<file path="src/rtl/fp_accum_ctrl.sv">
// fp_accum_ctrl: sequences an FP32 operand stream through a shared adder.
// Ports: start/len launch a run, in_* stream, add_* adder, busy/done/result.
module fp_accum_ctrl (
  input  logic        clk,
  input  logic        rst_n,
  input  logic        start,
  input  logic [7:0]  len,
  input  logic        in_valid,
  input  logic [31:0] in_data,
  output logic        in_ready,
  output logic [31:0] add_a,
  output logic [31:0] add_b,
  input  logic [31:0] add_sum,
  output logic        busy,
  output logic        done,
  output logic [31:0] result
);

  typedef enum logic [1:0] {
    IDLE,
    FETCH,
    ADD,
    DONE
  } state_t;

  state_t      state, state_nx;
  logic [7:0]  cnt, cnt_nx;
  logic [31:0] acc, acc_nx;
  logic [31:0] opr, opr_nx;
  logic        first, first_nx;

  always_ff @(posedge clk or negedge rst_n) begin
    if (!rst_n) begin
      state <= IDLE;
      cnt   <= 8'd0;
      acc   <= 32'd0;
      opr   <= 32'd0;
      first <= 1'b0;
    end else begin
      state <= state_nx;
      cnt   <= cnt_nx;
      acc   <= acc_nx;
      opr   <= opr_nx;
      first <= first_nx;
    end
  end

  always_comb begin
    state_nx = state;
    cnt_nx   = cnt;
    acc_nx   = acc;
    opr_nx   = opr;
    first_nx = first;
    unique case (state)
      IDLE: begin
        if (start) begin
          cnt_nx   = len;
          acc_nx   = 32'd0;
          first_nx = 1'b1;
          state_nx = (len == 8'd0) ? DONE : FETCH;
        end
      end
      FETCH: begin
        if (in_valid) begin
          cnt_nx = cnt - 8'd1;
          if (first) begin
            // adder has no zero handling, so seed acc directly
            acc_nx   = in_data;
            first_nx = 1'b0;
            state_nx = (cnt == 8'd1) ? DONE : FETCH;
          end else begin
            opr_nx   = in_data;
            state_nx = ADD;
          end
        end
      end
      ADD: begin
        acc_nx   = add_sum;
        state_nx = (cnt == 8'd0) ? DONE : FETCH;
      end
      DONE: begin
        state_nx = IDLE;
      end
    endcase
  end

  assign in_ready = (state == FETCH);
  assign busy     = (state != IDLE);
  assign done     = (state == DONE);
  assign result   = acc;
  assign add_a    = acc;
  assign add_b    = opr;

endmodule

</file>
<file path="config.mk">
export PLATFORM = asap7
export DESIGN_NAME = fp_accum_ctrl
export DESIGN_NICKNAME = d
export VERILOG_FILES = /design/src/rtl/fp_accum_ctrl.sv
export SDC_FILE = /design/constraint.sdc
export NUM_CORES = 1
export LEC_CHECK = 0
export BUFFER_PORTS_ARGS = -buffer_cell BUFx4_ASAP7_75t_R
export CORE_MARGIN = 2.5
export CORE_UTILIZATION = 35
export CORNER = TC
export DETAILED_ROUTE_END_ITERATION = 16
export GPL_TIMING_DRIVEN = 0
export HOLD_SLACK_MARGIN = 6.0
export PLACE_DENSITY = 0.69
export SYNTH_ARGS = -nofsm -noshare
export SYNTH_HDL_FRONTEND = slang
export SYNTH_SLANG_ARGS = --single-unit
</file>
<file path="constraint.sdc">
# times in ps, capacitances in fF
create_clock -name clk -period 225 [get_ports clk]
set_input_delay 11.25 -clock clk [delete_from_list [all_inputs] [get_ports clk]]
set_output_delay 11.25 -clock clk [all_outputs]
set_load 5 [all_outputs]
</file>
# Yosys cells after proc, flatten, opt, wreduce, memory -nomap -nowiden
# Cells that the tools add are included.
word_totals:
  regBits: 75
  latch_bits: 0
  ramBits: 0
  rom_bits: 0
  input_bits: 76
  out_inout_bits: 99
  elab_cells: 41
  n_memories: 0
classes:
  add_sub_neg: 1
  multipliers: 0
  n_div: 0
  order_cmp: 0
  n_eq_ne: 7
  shifts: 0
  muxes: 17
  bitwise_logic: 1
  reduce_logical: 10
ops:
  columns: ["cell", "n"]
  rows:
  - ["2-to-1 mux 32 bit", 3]
  - ["case mux 32 bit (3 select lines)", 1]
  - ["zero test 8 bit", 2]
  - ["2-to-1 mux 8 bit", 2]
  - ["case mux 8 bit (2 select lines)", 1]
  - ["2-to-1 mux 2 bit", 6]
  - ["== test 8 x 1 -> 1 bit (second input constant)", 1]
  - ["case mux 2 bit (4 select lines)", 1]
  - ["subtractor 8 x 1 -> 8 bit (second input constant)", 1]
  - ["inequality test 2 bit (second input constant)", 3]
  - ["AND reduction 3 bit", 2]
  - ["== test 2 bit (second input constant)", 2]
  - ["AND reduction 4 bit", 1]
  - ["nonzero test 2 bit", 2]
  - ["nonzero test 3 bit", 1]
  - ["== test 2 x 1 -> 1 bit (second input constant)", 1]
  - ["zero test 2 bit", 1]
  - ["2-to-1 mux 1 bit", 2]
  - ["case mux 1 bit (2 select lines)", 1]
  - ["AND reduction 2 bit", 1]
  - ["NOT 1 bit", 1]

# Depth between registers and ports, before layout
# Gate-level depths: netlist of run 1.
logic_depth:
  word_depth: 5
  mapped_depth: 8
  ltp_nobuf: 5

# Least setup slack after synthesis of run 1
# No wires, ideal clock.
synth_path:
  kind: "register to register"
  start: "register state[0]"
  end: "register acc[10] (netlist: add_a[10])"
  setup_ps: 23.4
  t_arrival_ps: 220.7
  t_required_ps: 201.6
  slack_ps: -19.1
  path_stages_with_launch: 9
  n_path_buf: 3
  synth_period_minus_slack_ps: 244.1
  path_cell_list: "DFFASRHQNx1 BUFx6f INVx2 NAND2x1 INVx1 BUFx3 BUFx6f AOI22x1 AOI21x1"
synth_via:
  elab_chain_cells: 3
  elab_cells_between_ends: 9
  classes_between: "5 x eq/ne; 1 x mux; 3 x reduce/logical"
synth_rtl:
  columns: ["item", "line", "text"]
  rows:
  - ["start: declaration", "26", "state_t state, state_nx;"]
  - ["start signal: assignment", "40", "state <= state_nx;"]
  - ["== test 2 x 1 -> 1 bit, or another cell as far along", "54", "unique case (state)"]
  - ["inequality test 2 bit (no source line) or nonzero test 3 bit (tied branches)", null, null]
  - ["AND reduction 4 bit (no source line)", null, null]
  - ["end signal: assignment", "42", "acc <= acc_nx;"]
  - ["end: declaration", "28", "logic [31:0] acc, acc_nx;"]
# Parallel ways exist; a longest one is shown, timed or not.
# A chain may end at the register's enable or synchronous reset.

# Worst setup path after layout of run 1
layout_path:
  start: "register state[1]"
  end: "register opr[1] (netlist: add_b[1])"
layout_via:
  elab_chain_cells: 2
layout_rtl:
  columns: ["item", "line", "text"]
  rows:
  - ["== test 2 x 1 -> 1 bit", "54", null]
  - ["AND reduction 3 bit (no source line)", null, null]
  - ["end signal: assignment", "43", "opr <= opr_nx;"]
  - ["end: declaration", "29", "logic [31:0] opr, opr_nx;"]
# Every way passes these cells.

==> results of run 1 <==
## Yosys cell counts, drive strengths merged (3+ instances only)
| cell | count |
|---|---|
| AND2 | 4 |
| OR3 | 8 |
| NAND2 | 5 |
| AND4 | 3 |
| INV | 81 |
| DFFASRHQN | 75 |
| OA211 | 3 |
| NOR2 | 35 |
| AO32 | 4 |
| AOI22 | 36 |
| AO21 | 34 |
| BUF | 62 |
| AOI21 | 34 |
| OA21 | 33 |
| OR4 | 4 |
## flip-flops by register name, indices dropped and copies added (netlist names)
register / cells
add_b: 32
cnt: 8
state: 2
add_a: 32
first: 1
## layout make-up
class                      count  area (um^2)  share of cell area [%]
buffer                        60         6.77                    6.21
inverter                      81         3.69                    3.39
timing repair buffer         405         37.0                    33.9
clock inverter                 5        0.452                   0.415
sequential                    75         28.4                    26.1
tap                           96         2.80                    2.57
multi-input combinational    219         25.4                    23.3
tie                           75         3.28                    3.01
clock buffer                  11         1.17                    1.07
## power by group through the flow
stage / logic, mW / registers [mW] / clock network (mW)
CTS: 2.75 / 0.855 / 0.258
floorplan: 1.78 / 0.845 / 0
finish: 2.85 / 0.873 / 0.254
detailed placement: 2.48 / 0.868 / 0
global route: 2.97 / 0.885 / 0.271
global placement: 2.47 / 0.863 / 0
## per-layer routing
| metal | vias up | wire length, um | track usage [%] |
|---|---|---|---|
| M1 | 2316 | - | - |
| M2 | 3272 | 682 | 14.7 |
| M3 | 439 | 1070 | 15.6 |
| M4 | 106 | 295 | 3.70 |
| M5 | 0 | 112 | 2.97 |
| M6 | 0 | 0 | 0 |
| M7 | - | 0 | 0 |
## logic make-up after synthesis
family / after synthesis / synth area share, %
DFF: 75 / 46.4
other: 1 / 0.0714
and+or+nand+nor: 66 / 10.0
AOI/OAI and AO/OA: 153 / 29.0
buffers and inverters: 143 / 14.4
## path summary, 6_finish.rpt
check / startpoint / endpoint / cells past startpoint
worst max-delay path: state[1] / add_b[1] / 8
worst min-delay path: len[6] / state[1] / 5
worst max register to register: state[1] / add_b[1] / 8
worst min register to register: cnt[6] / cnt[6] / 1
max in group asynchronous: rst_n / add_a[1] / 5
min in group asynchronous: rst_n / add_b[17] / 5
## what timing repair did
| item | CTS | global route |
|---|---|---|
| setup buffers | 14 | 8 |
| hold buffers | 164 | 35 |
| pin swaps | 3 | 11 |
| cloned | 7 | 3 |
| setup endpoints to repair | 77 | 77 |
| hold endpoints to repair | 150 | 45 |
## critical path: stages (launching register included)
cell and delay (ps):
DFFASRHQNx1 62, BUFx6f 25, BUFx12f 19, AND4x2 46, BUFx6f 28, BUFx6f 19
BUFx6f 15, NOR2x2 7, AO21x1 23
==> impl_metrics.yaml, run 1 <==
clock_tree:
  root_buffer: "BUFx4"
  clkTransAtPathRegs_ps: 26
  clock_latency_ps: 65
  clockBufferDepth: 2
  cts_tree: "done"
  cts_buffers: 9
  clock-sinks: 75
  htree_levels: 3
floorplanning:
  initial_core_util_pct: 35.9
  coreArea_um2: 171
  io-pin-count: 175
  die_w_um: 18.2
  row_count: 48
  fp.dieH_um: 18.2
  fp.dieArea_um2: 332
timing:
  worstMarginPinSlew_ps: 152
  period_share_pct: 111
  skew_ps: 4.55
  rsz0062_at_grt: "yes"
  whs_ps: 8.16
  layout_setup_ws_ps: -25.8
  max_freq_mhz: 3990
  relSlewSlack_pct: 52.5
  finalSetupTns_ps: -1398
  min_period_ps: 251
  final_hold_viol_count: 0
  setup_viol_count_final: 76
  slew_violations: 0
global_route:
  grt_overflow: 0
  grt_max_degree: 76
  grtUsageTotal_pct: 7.59
  grt_pass1_vias: 5854
  grt_pass1_wl_um: 3160
worst_setup_path:
  crit_path_max_fanout: 5
  r2r_slack_ps: -26
  critPathArrivalTime_ps: 311
  end_kind: "flip-flop"
  worstSetupPathType: "flip-flop to flip-flop"
  crit_required_ps: 286
  startpoint_type: "flip-flop"
logic_synthesis:
  synth_flop_cell: "DFFASRHQNx1"
  synth_top_cell_area_share_pct: 46.4
  synth_top_area_cell: "DFFASRHQNx1"
  syn_area_per_cell_um2: 0.140
  ys_ff_latch: 75
  yosys-top-cells-area: "DFFASRHQNx1 46%, AOI22x1 8.6%, AOI21x1 6.5%, INVx1 5.6%, OA21x2 5.5%"
  synth_warnings: 1
  ys_async_sr_fraction_pct: 100
  synth_area_um2: 61.2
  synthCells: 438
  ys_types: 32
  yosysSeqAreaShare_pct: 46.4
cells_and_area:
  stdcell_count: 1027
  layout_commonest_cell: "BUFx2"
  nFillCells: 808
  final_util_pct: 63.8
  fin_area_um2: 109
  syn2layout_area_growth_pct: 77.9
  fin_nets: 1002
  most-common-layout-cells: "235 x BUFx2, 180 x BUFx4, 78 x INVx1"
  drive_gt1_share_pct: 59.5
  n_antenna_cell: 0
place:
  dp_slack_ps: -33.7
  placed_cells_incl_taps: 782
  dp_hpwl_um: 1470
  gp_congestion: 0.542
  placedInstanceArea_um2: 85.6
  io_buffers: 174
detailed_routing:
  wl_per_cell_um: 2.10
  drcViolationCount: 0
  drtPass1Iterations: 6
  num_vias: 6133
  first_iter_violations: 170
  ant_nets: 0
  viasPerCell: 5.97
  routed_wl_um: 2160
status:
  violations: "negative setup slack"
  outcome: "finished with violations"
power:
  irDropWorstVdd_v: 0.00907
  seqPwrFrac_pct: 21.9
  p_comb_share_pct: 71.7
  switchingPower_mw: 1.80
  clkPwrFrac_pct: 6.4
  switching_share_pct: 45.1
  power_mw: 3.98
  p_leak_nw: 90.1
  intPower_mw: 2.18
  power_density_nw_per_um2: 36500
job:
  cap_violations: 0
worst_hold_path:
  hp-class: "input port to flip-flop"
No activity file was read; power rests on OpenSTA's default activity.
==> run 2, diff against run 1 <==
--- a/config.mk
+++ b/config.mk
@@ -9,7 +9,9 @@
 export CORE_MARGIN = 2.5
 export CORE_UTILIZATION = 35
 export CORNER = TC
+export CTS_BUF_LIST = BUFx8_ASAP7_75t_R
 export DETAILED_ROUTE_END_ITERATION = 16
+export GPL_ROUTABILITY_DRIVEN = 0
 export GPL_TIMING_DRIVEN = 0
 export HOLD_SLACK_MARGIN = 6.0
 export PLACE_DENSITY = 0.69
==> run 2 against run 1 <==
The run still ends with negative setup slack unresolved. Count of clock-buffer cells in the layout is 1 lower. Combinational power is 5% lower. Cell area is 6.3% lower. Sequential share of layout area is 1.8 points higher. Non-clock buffer count is 64 lower. Cell count is 6.2% lower. Register-to-register slack better by 6 ps. Core utilization is 4.0 points lower. Via count is 5.4% lower. Critical endpoint is now add_b[11].
==> impl_metrics.yaml, run 2 (synthesis results as in run 1) <==
power:
  power_density_nw_per_um2: 38100
  power_mw: 3.89
  irDropWorstVdd_v: 0.00978
  p_leak_nw: 81.0
cells_and_area:
  fin_area_um2: 102
  fin_nets: 938
  final_util_pct: 59.8
  stdcell_count: 963
  drive_gt1_share_pct: 53.9
  syn2layout_area_growth_pct: 66.7
  n_antenna_cell: 0
  layout_commonest_cell: "BUFx2"
  most-common-layout-cells: "178 x BUFx2, 171 x BUFx4, 79 x INVx1"
timing:
  slew_violations: 0
  layout_setup_ws_ps: -20.1
  min_period_ps: 245
  skew_ps: 3.49
  whs_ps: 8.29
  rsz0062_at_grt: "yes"
  finalSetupTns_ps: -1107
  relSlewSlack_pct: 34.3
  worstMarginPinSlew_ps: 210
  setup_viol_count_final: 75
  period_share_pct: 109
  max_freq_mhz: 4080
  final_hold_viol_count: 0
worst_setup_path:
  end_kind: "flip-flop"
  cpMostUsedCell: "BUFx6f"
  critPathArrivalTime_ps: 292
  critPathMaxStageDelay_ps: 59
  crit_required_ps: 272
  startpoint_type: "flip-flop"
  crit_chain: "BUFx6f, BUFx6f, AND4x2, BUFx6f, BUFx12f, NOR2x1, AO21x1"
  crit_buf_inv: 4
  crit_path_max_fanout: 10
  critical-path-top-delay-family: "buffers and inverters"
  worstSetupPathType: "flip-flop to flip-flop"
  cp_slowest_cell: "DFFASRHQNx1"
global_route:
  grt_overflow: 0
  grt_max_degree: 76
  grt_pass1_vias: 5619
  grt_pass1_wl_um: 3050
  grtUsageTotal_pct: 7.30
detailed_routing:
  num_vias: 5800
  drtPass1Iterations: 4
  first_iter_violations: 138
  drcViolationCount: 0
  viasPerCell: 6.02
  ant_nets: 0
  routed_wl_um: 2020
  wl_per_cell_um: 2.09
floorplanning:
  io-pin-count: 175
  fp.dieArea_um2: 332
  die_w_um: 18.2
  coreArea_um2: 171
  fp.dieH_um: 18.2
  initial_core_util_pct: 35.9
  row_count: 48
place:
  dp_hpwl_um: 1470
  placedInstanceArea_um2: 85.6
  dp_slack_ps: -33.7
  placed_cells_incl_taps: 782
  io_buffers: 174
clock_tree:
  cts_buffers: 9
  htree_levels: 3
  root_buffer: "BUFx8"
  clockBufferDepth: 2
  clock_latency_ps: 54
  clock-sinks: 75
  clkTransAtPathRegs_ps: 17
  cts_tree: "done"
status:
  outcome: "finished with violations"
  violations: "negative setup slack"
job:
  cap_violations: 0
worst_hold_path:
  hp-class: "input port to flip-flop"
[run 2: cell count changes in the layout (fill, tap and decap cells not counted), moves of 8 or more]
cell,previous run,this run
NOR2x2,23,3
BUFx2,235,178
NOR2x1,12,32
BUFx8,2,10
BUFx4,180,171
[run 2: layout make-up]
class / instances / area [um^2]
Clock inverter: 6 / 0.496
Sequential cell: 75 / 28.4
Tie cell: 75 / 3.28
Timing Repair Buffer: 340 / 30.7
Multi-Input combinational cell: 219 / 24.1
Clock buffer: 10 / 1.75
Buffer: 61 / 6.82
Fill cell: 885 / 68.7
Tap cell: 96 / 2.80
Inverter: 81 / 3.66
[run 2: what timing repair did]
action,CTS,global route
resized for setup,35,9
cloned,4,0
endpoints found under the setup margin,76,77
setup buffers,13,7
hold endpoints to repair,148,8
pin swaps,4,2
hold buffers,140,2
[run 2: routing by layer]
metal / routed length, um / GRT usage (%) / vias to the layer above
M1: - / - / 2188
M5: 123 / 2.88 / 0
M3: 954 / 14.7 / 372
M6: 0 / 0 / 0
M7: 0 / 0 / -
M4: 255 / 3.70 / 105
M2: 683 / 14.4 / 3135
[run 2: worst reg2reg max path: stages (launching register included)]
cell,delay (ps)
DFFASRHQNx1,59
BUFx6f,23
BUFx6f,21
AND4x2,44
BUFx6f,27
BUFx12f,26
NOR2x1,14
AO21x1,24
[run 2: power by group]
part           switching [mW]  internal [mW]  leakage, nW
clock                   0.155          0.163         2.95
sequential              0.145          0.710         13.2
combinational            1.43           1.28         64.8
[run 2: final timing paths]
path,start,endpoint,slack (ps),depth (start not counted)
max,state[1],add_b[11],-20,7
min,len[0],state[1],8,4
max reg2reg,state[1],add_b[11],-20,7
min reg2reg,cnt[6],cnt[6],64,1
max in group asynchronous,rst_n,cnt[3],153,3
min in group asynchronous,rst_n,add_b[20],9,3
==> run 3, diff against run 2 <==
--- a/config.mk
+++ b/config.mk
@@ -7,14 +7,14 @@
 export LEC_CHECK = 0
 export BUFFER_PORTS_ARGS = -buffer_cell BUFx4_ASAP7_75t_R
 export CORE_MARGIN = 2.5
-export CORE_UTILIZATION = 35
+export CORE_UTILIZATION = 47
 export CORNER = TC
 export CTS_BUF_LIST = BUFx8_ASAP7_75t_R
 export DETAILED_ROUTE_END_ITERATION = 16
 export GPL_ROUTABILITY_DRIVEN = 0
 export GPL_TIMING_DRIVEN = 0
 export HOLD_SLACK_MARGIN = 6.0
-export PLACE_DENSITY = 0.69
+export PLACE_DENSITY = 0.85
 export SYNTH_ARGS = -nofsm -noshare
 export SYNTH_HDL_FRONTEND = slang
 export SYNTH_SLANG_ARGS = --single-unit
==> run 3 against run 2 <==
The flow still finishes with violations (negative setup slack). Sequential share of layout area increased by 0.096 points. Worst setup slack got worse by 1.2 ps. Routed wire length up 4.2%. Largest power group unchanged.
==> impl_metrics.yaml, run 3 (synthesis results as in run 1) <==
timing:
  skew_ps: 3.98
  period_share_pct: 109
  finalSetupTns_ps: -1252
  max_freq_mhz: 4060
  slew_violations: 0
  setup_viol_count_final: 75
  final_hold_viol_count: 0
  layout_setup_ws_ps: -21.2
  rsz0062_at_grt: "yes"
  min_period_ps: 246
  relSlewSlack_pct: 32.5
  worstMarginPinSlew_ps: 216
cells_and_area:
  n_antenna_cell: 0
  most-common-layout-cells: "180 x BUFx2, 171 x BUFx4, 78 x INVx1"
  syn2layout_area_growth_pct: 66.1
  layout_commonest_cell: "BUFx2"
  nFillCells: 530
  ff_latch_area_um2: 28.4
  fin_nets: 935
  drive_gt1_share_pct: 53.8
  multi_input_area_um2: 24.2
clock_tree:
  clockBufferDepth: 2
  clock_latency_ps: 55
  clock-sinks: 75
  cts_buffers: 9
  htree_levels: 3
  clkTransAtPathRegs_ps: 17
  cts_tree: "done"
  root_buffer: "BUFx8"
floorplanning:
  fp.dieArea_um2: 269
  die_w_um: 16.4
  fp.dieH_um: 16.4
  coreArea_um2: 126
  row_count: 41
  io-pin-count: 175
  initial_core_util_pct: 48.8
worst_setup_path:
  critPathArrivalTime_ps: 281
  cp_slowest_cell: "DFFASRHQNx1"
  worstSetupPathType: "flip-flop to flip-flop"
  r2r_cells: 6
  startpoint_type: "flip-flop"
  cpMostUsedCell: "BUFx12f"
  crit_chain: "BUFx6f, INVx5, AND4x2, BUFx12f, BUFx12f, AO21x1"
  critPathMaxStageDelay_ps: 62
  crit_required_ps: 260
  crit_path_max_fanout: 10
  end_kind: "flip-flop"
power:
  irDropWorstVdd_v: 0.0122
  p_leak_nw: 82.0
  p_comb_share_pct: 70.3
  intPower_mw: 2.14
  switching_share_pct: 45.0
  power_density_nw_per_um2: 38200
  switchingPower_mw: 1.75
  power_mw: 3.88
  clkPwrFrac_pct: 7.5
  seqPwrFrac_pct: 22.2
detailed_routing:
  m2Wirelength_um: 631
  wl_m3_um: 1020
  dr_wl_m4_um: 309
  ant_nets: 0
  wl_per_cell_um: 2.22
  routed_wl_um: 2100
  num_vias: 5941
  drcViolationCount: 0
  drtPass1Iterations: 3
  viasPerCell: 6.29
  first_iter_violations: 104
global_route:
  grt_max_degree: 76
  grtUsageTotal_pct: 9.31
  grt_pass1_wl_um: 3150
  grt_pass1_vias: 5807
  grt_overflow: 0
status:
  violations: "negative setup slack"
  outcome: "finished with violations"
place:
  io_buffers: 174
  dp_hpwl_um: 1430
  dp_slack_ps: -31.2
worst_hold_path:
  hp-class: "input port to flip-flop"
  min_path_cells: 4
job:
  cap_violations: 0
-- run 3: changes by cell type in the layout (fill, tap and decap cells not counted), moves of 2 or more --
cell,before,now
BUFx12f,7,12
BUFx2,178,180
BUFx3,19,15
BUFx4f,6,3
BUFx6f,20,16
INVx2,1,4
INVx3,1,3
INVx4,3,0
-- run 3: power groups by stage --
stage / Clock [mW] / Sequential, mW / Combinational, mW
final: 0.291 / 0.862 / 2.73
after global routing: 0.304 / 0.873 / 2.83
after CTS: 0.291 / 0.859 / 2.70
after detailed placement: 0 / 0.867 / 2.48
after global placement: 0 / 0.861 / 2.45
after floorplan: 0 / 0.845 / 1.78
-- run 3: cell type report --
class,instances,area share (%)
repair buffers,337,30.5
flip-flops and latches,75,28.0
multi-input cells,220,23.8
tie cells,75,3.23
inverters,81,3.61
plain buffers,60,6.55
clock buffers,9,1.55
well taps,82,2.35
clock inverters,6,0.387
-- run 3: final timing paths --
check	from	endpoint	slack, ps
min in group asynchronous	rst_n	add_b[20]	9
min	len[0]	state[1]	7
max	state[0]	add_b[17]	-21
min reg2reg	cnt[6]	cnt[6]	65
max in group asynchronous	rst_n	cnt[7]	150
max reg2reg	state[0]	add_b[17]	-21
-- run 3: layer usage --
metal	vias to the layer above	share of wire, %	track usage (%)
M7	-	0	0
M6	0	0	0
M5	0	6.8	4.01
M4	116	15	4.82
M3	498	48	19.4
M2	3145	30	17.3
M1	2182	-	-
-- run 3: timing repair --
| item | CTS | global route |
|---|---|---|
| cloned | 7 | 1 |
| gates resized for setup | 47 | 6 |
| setup endpoints to repair | 76 | 77 |
| setup buffers | 11 | 2 |
| pin swaps | 4 | 8 |
| hold endpoints to repair | 147 | 7 |
| hold buffers | 141 | 2 |
-- run 3: critical path, delay by kind of cell, from the launching register on --
| kind | cells | cell delay (ps) |
|---|---|---|
| AO/OA/AOI/OAI | 1 | 21 |
| buffers and inverters | 4 | 89 |
| AND/OR/NAND/NOR | 1 | 45 |
| flip-flops | 1 | 62 |
-- run 3: stage by stage --
step | cells | instance area, um^2 | hold slack (ps) | utilization, %
6_report | 945 | 102 | 7.21 | 81.0
5_1_grt | 945 | 102 | 6.15 | 81.0
4_1_cts | 941 | 101 | 6.11 | 80.4
3_5_place_dp | 768 | 85.2 | 44.5 | 67.9
3_3_place_gp | 768 | 85.2 | 44.0 | 67.9
2_1_floorplan | 512 | 65.1 | -9.91 | -
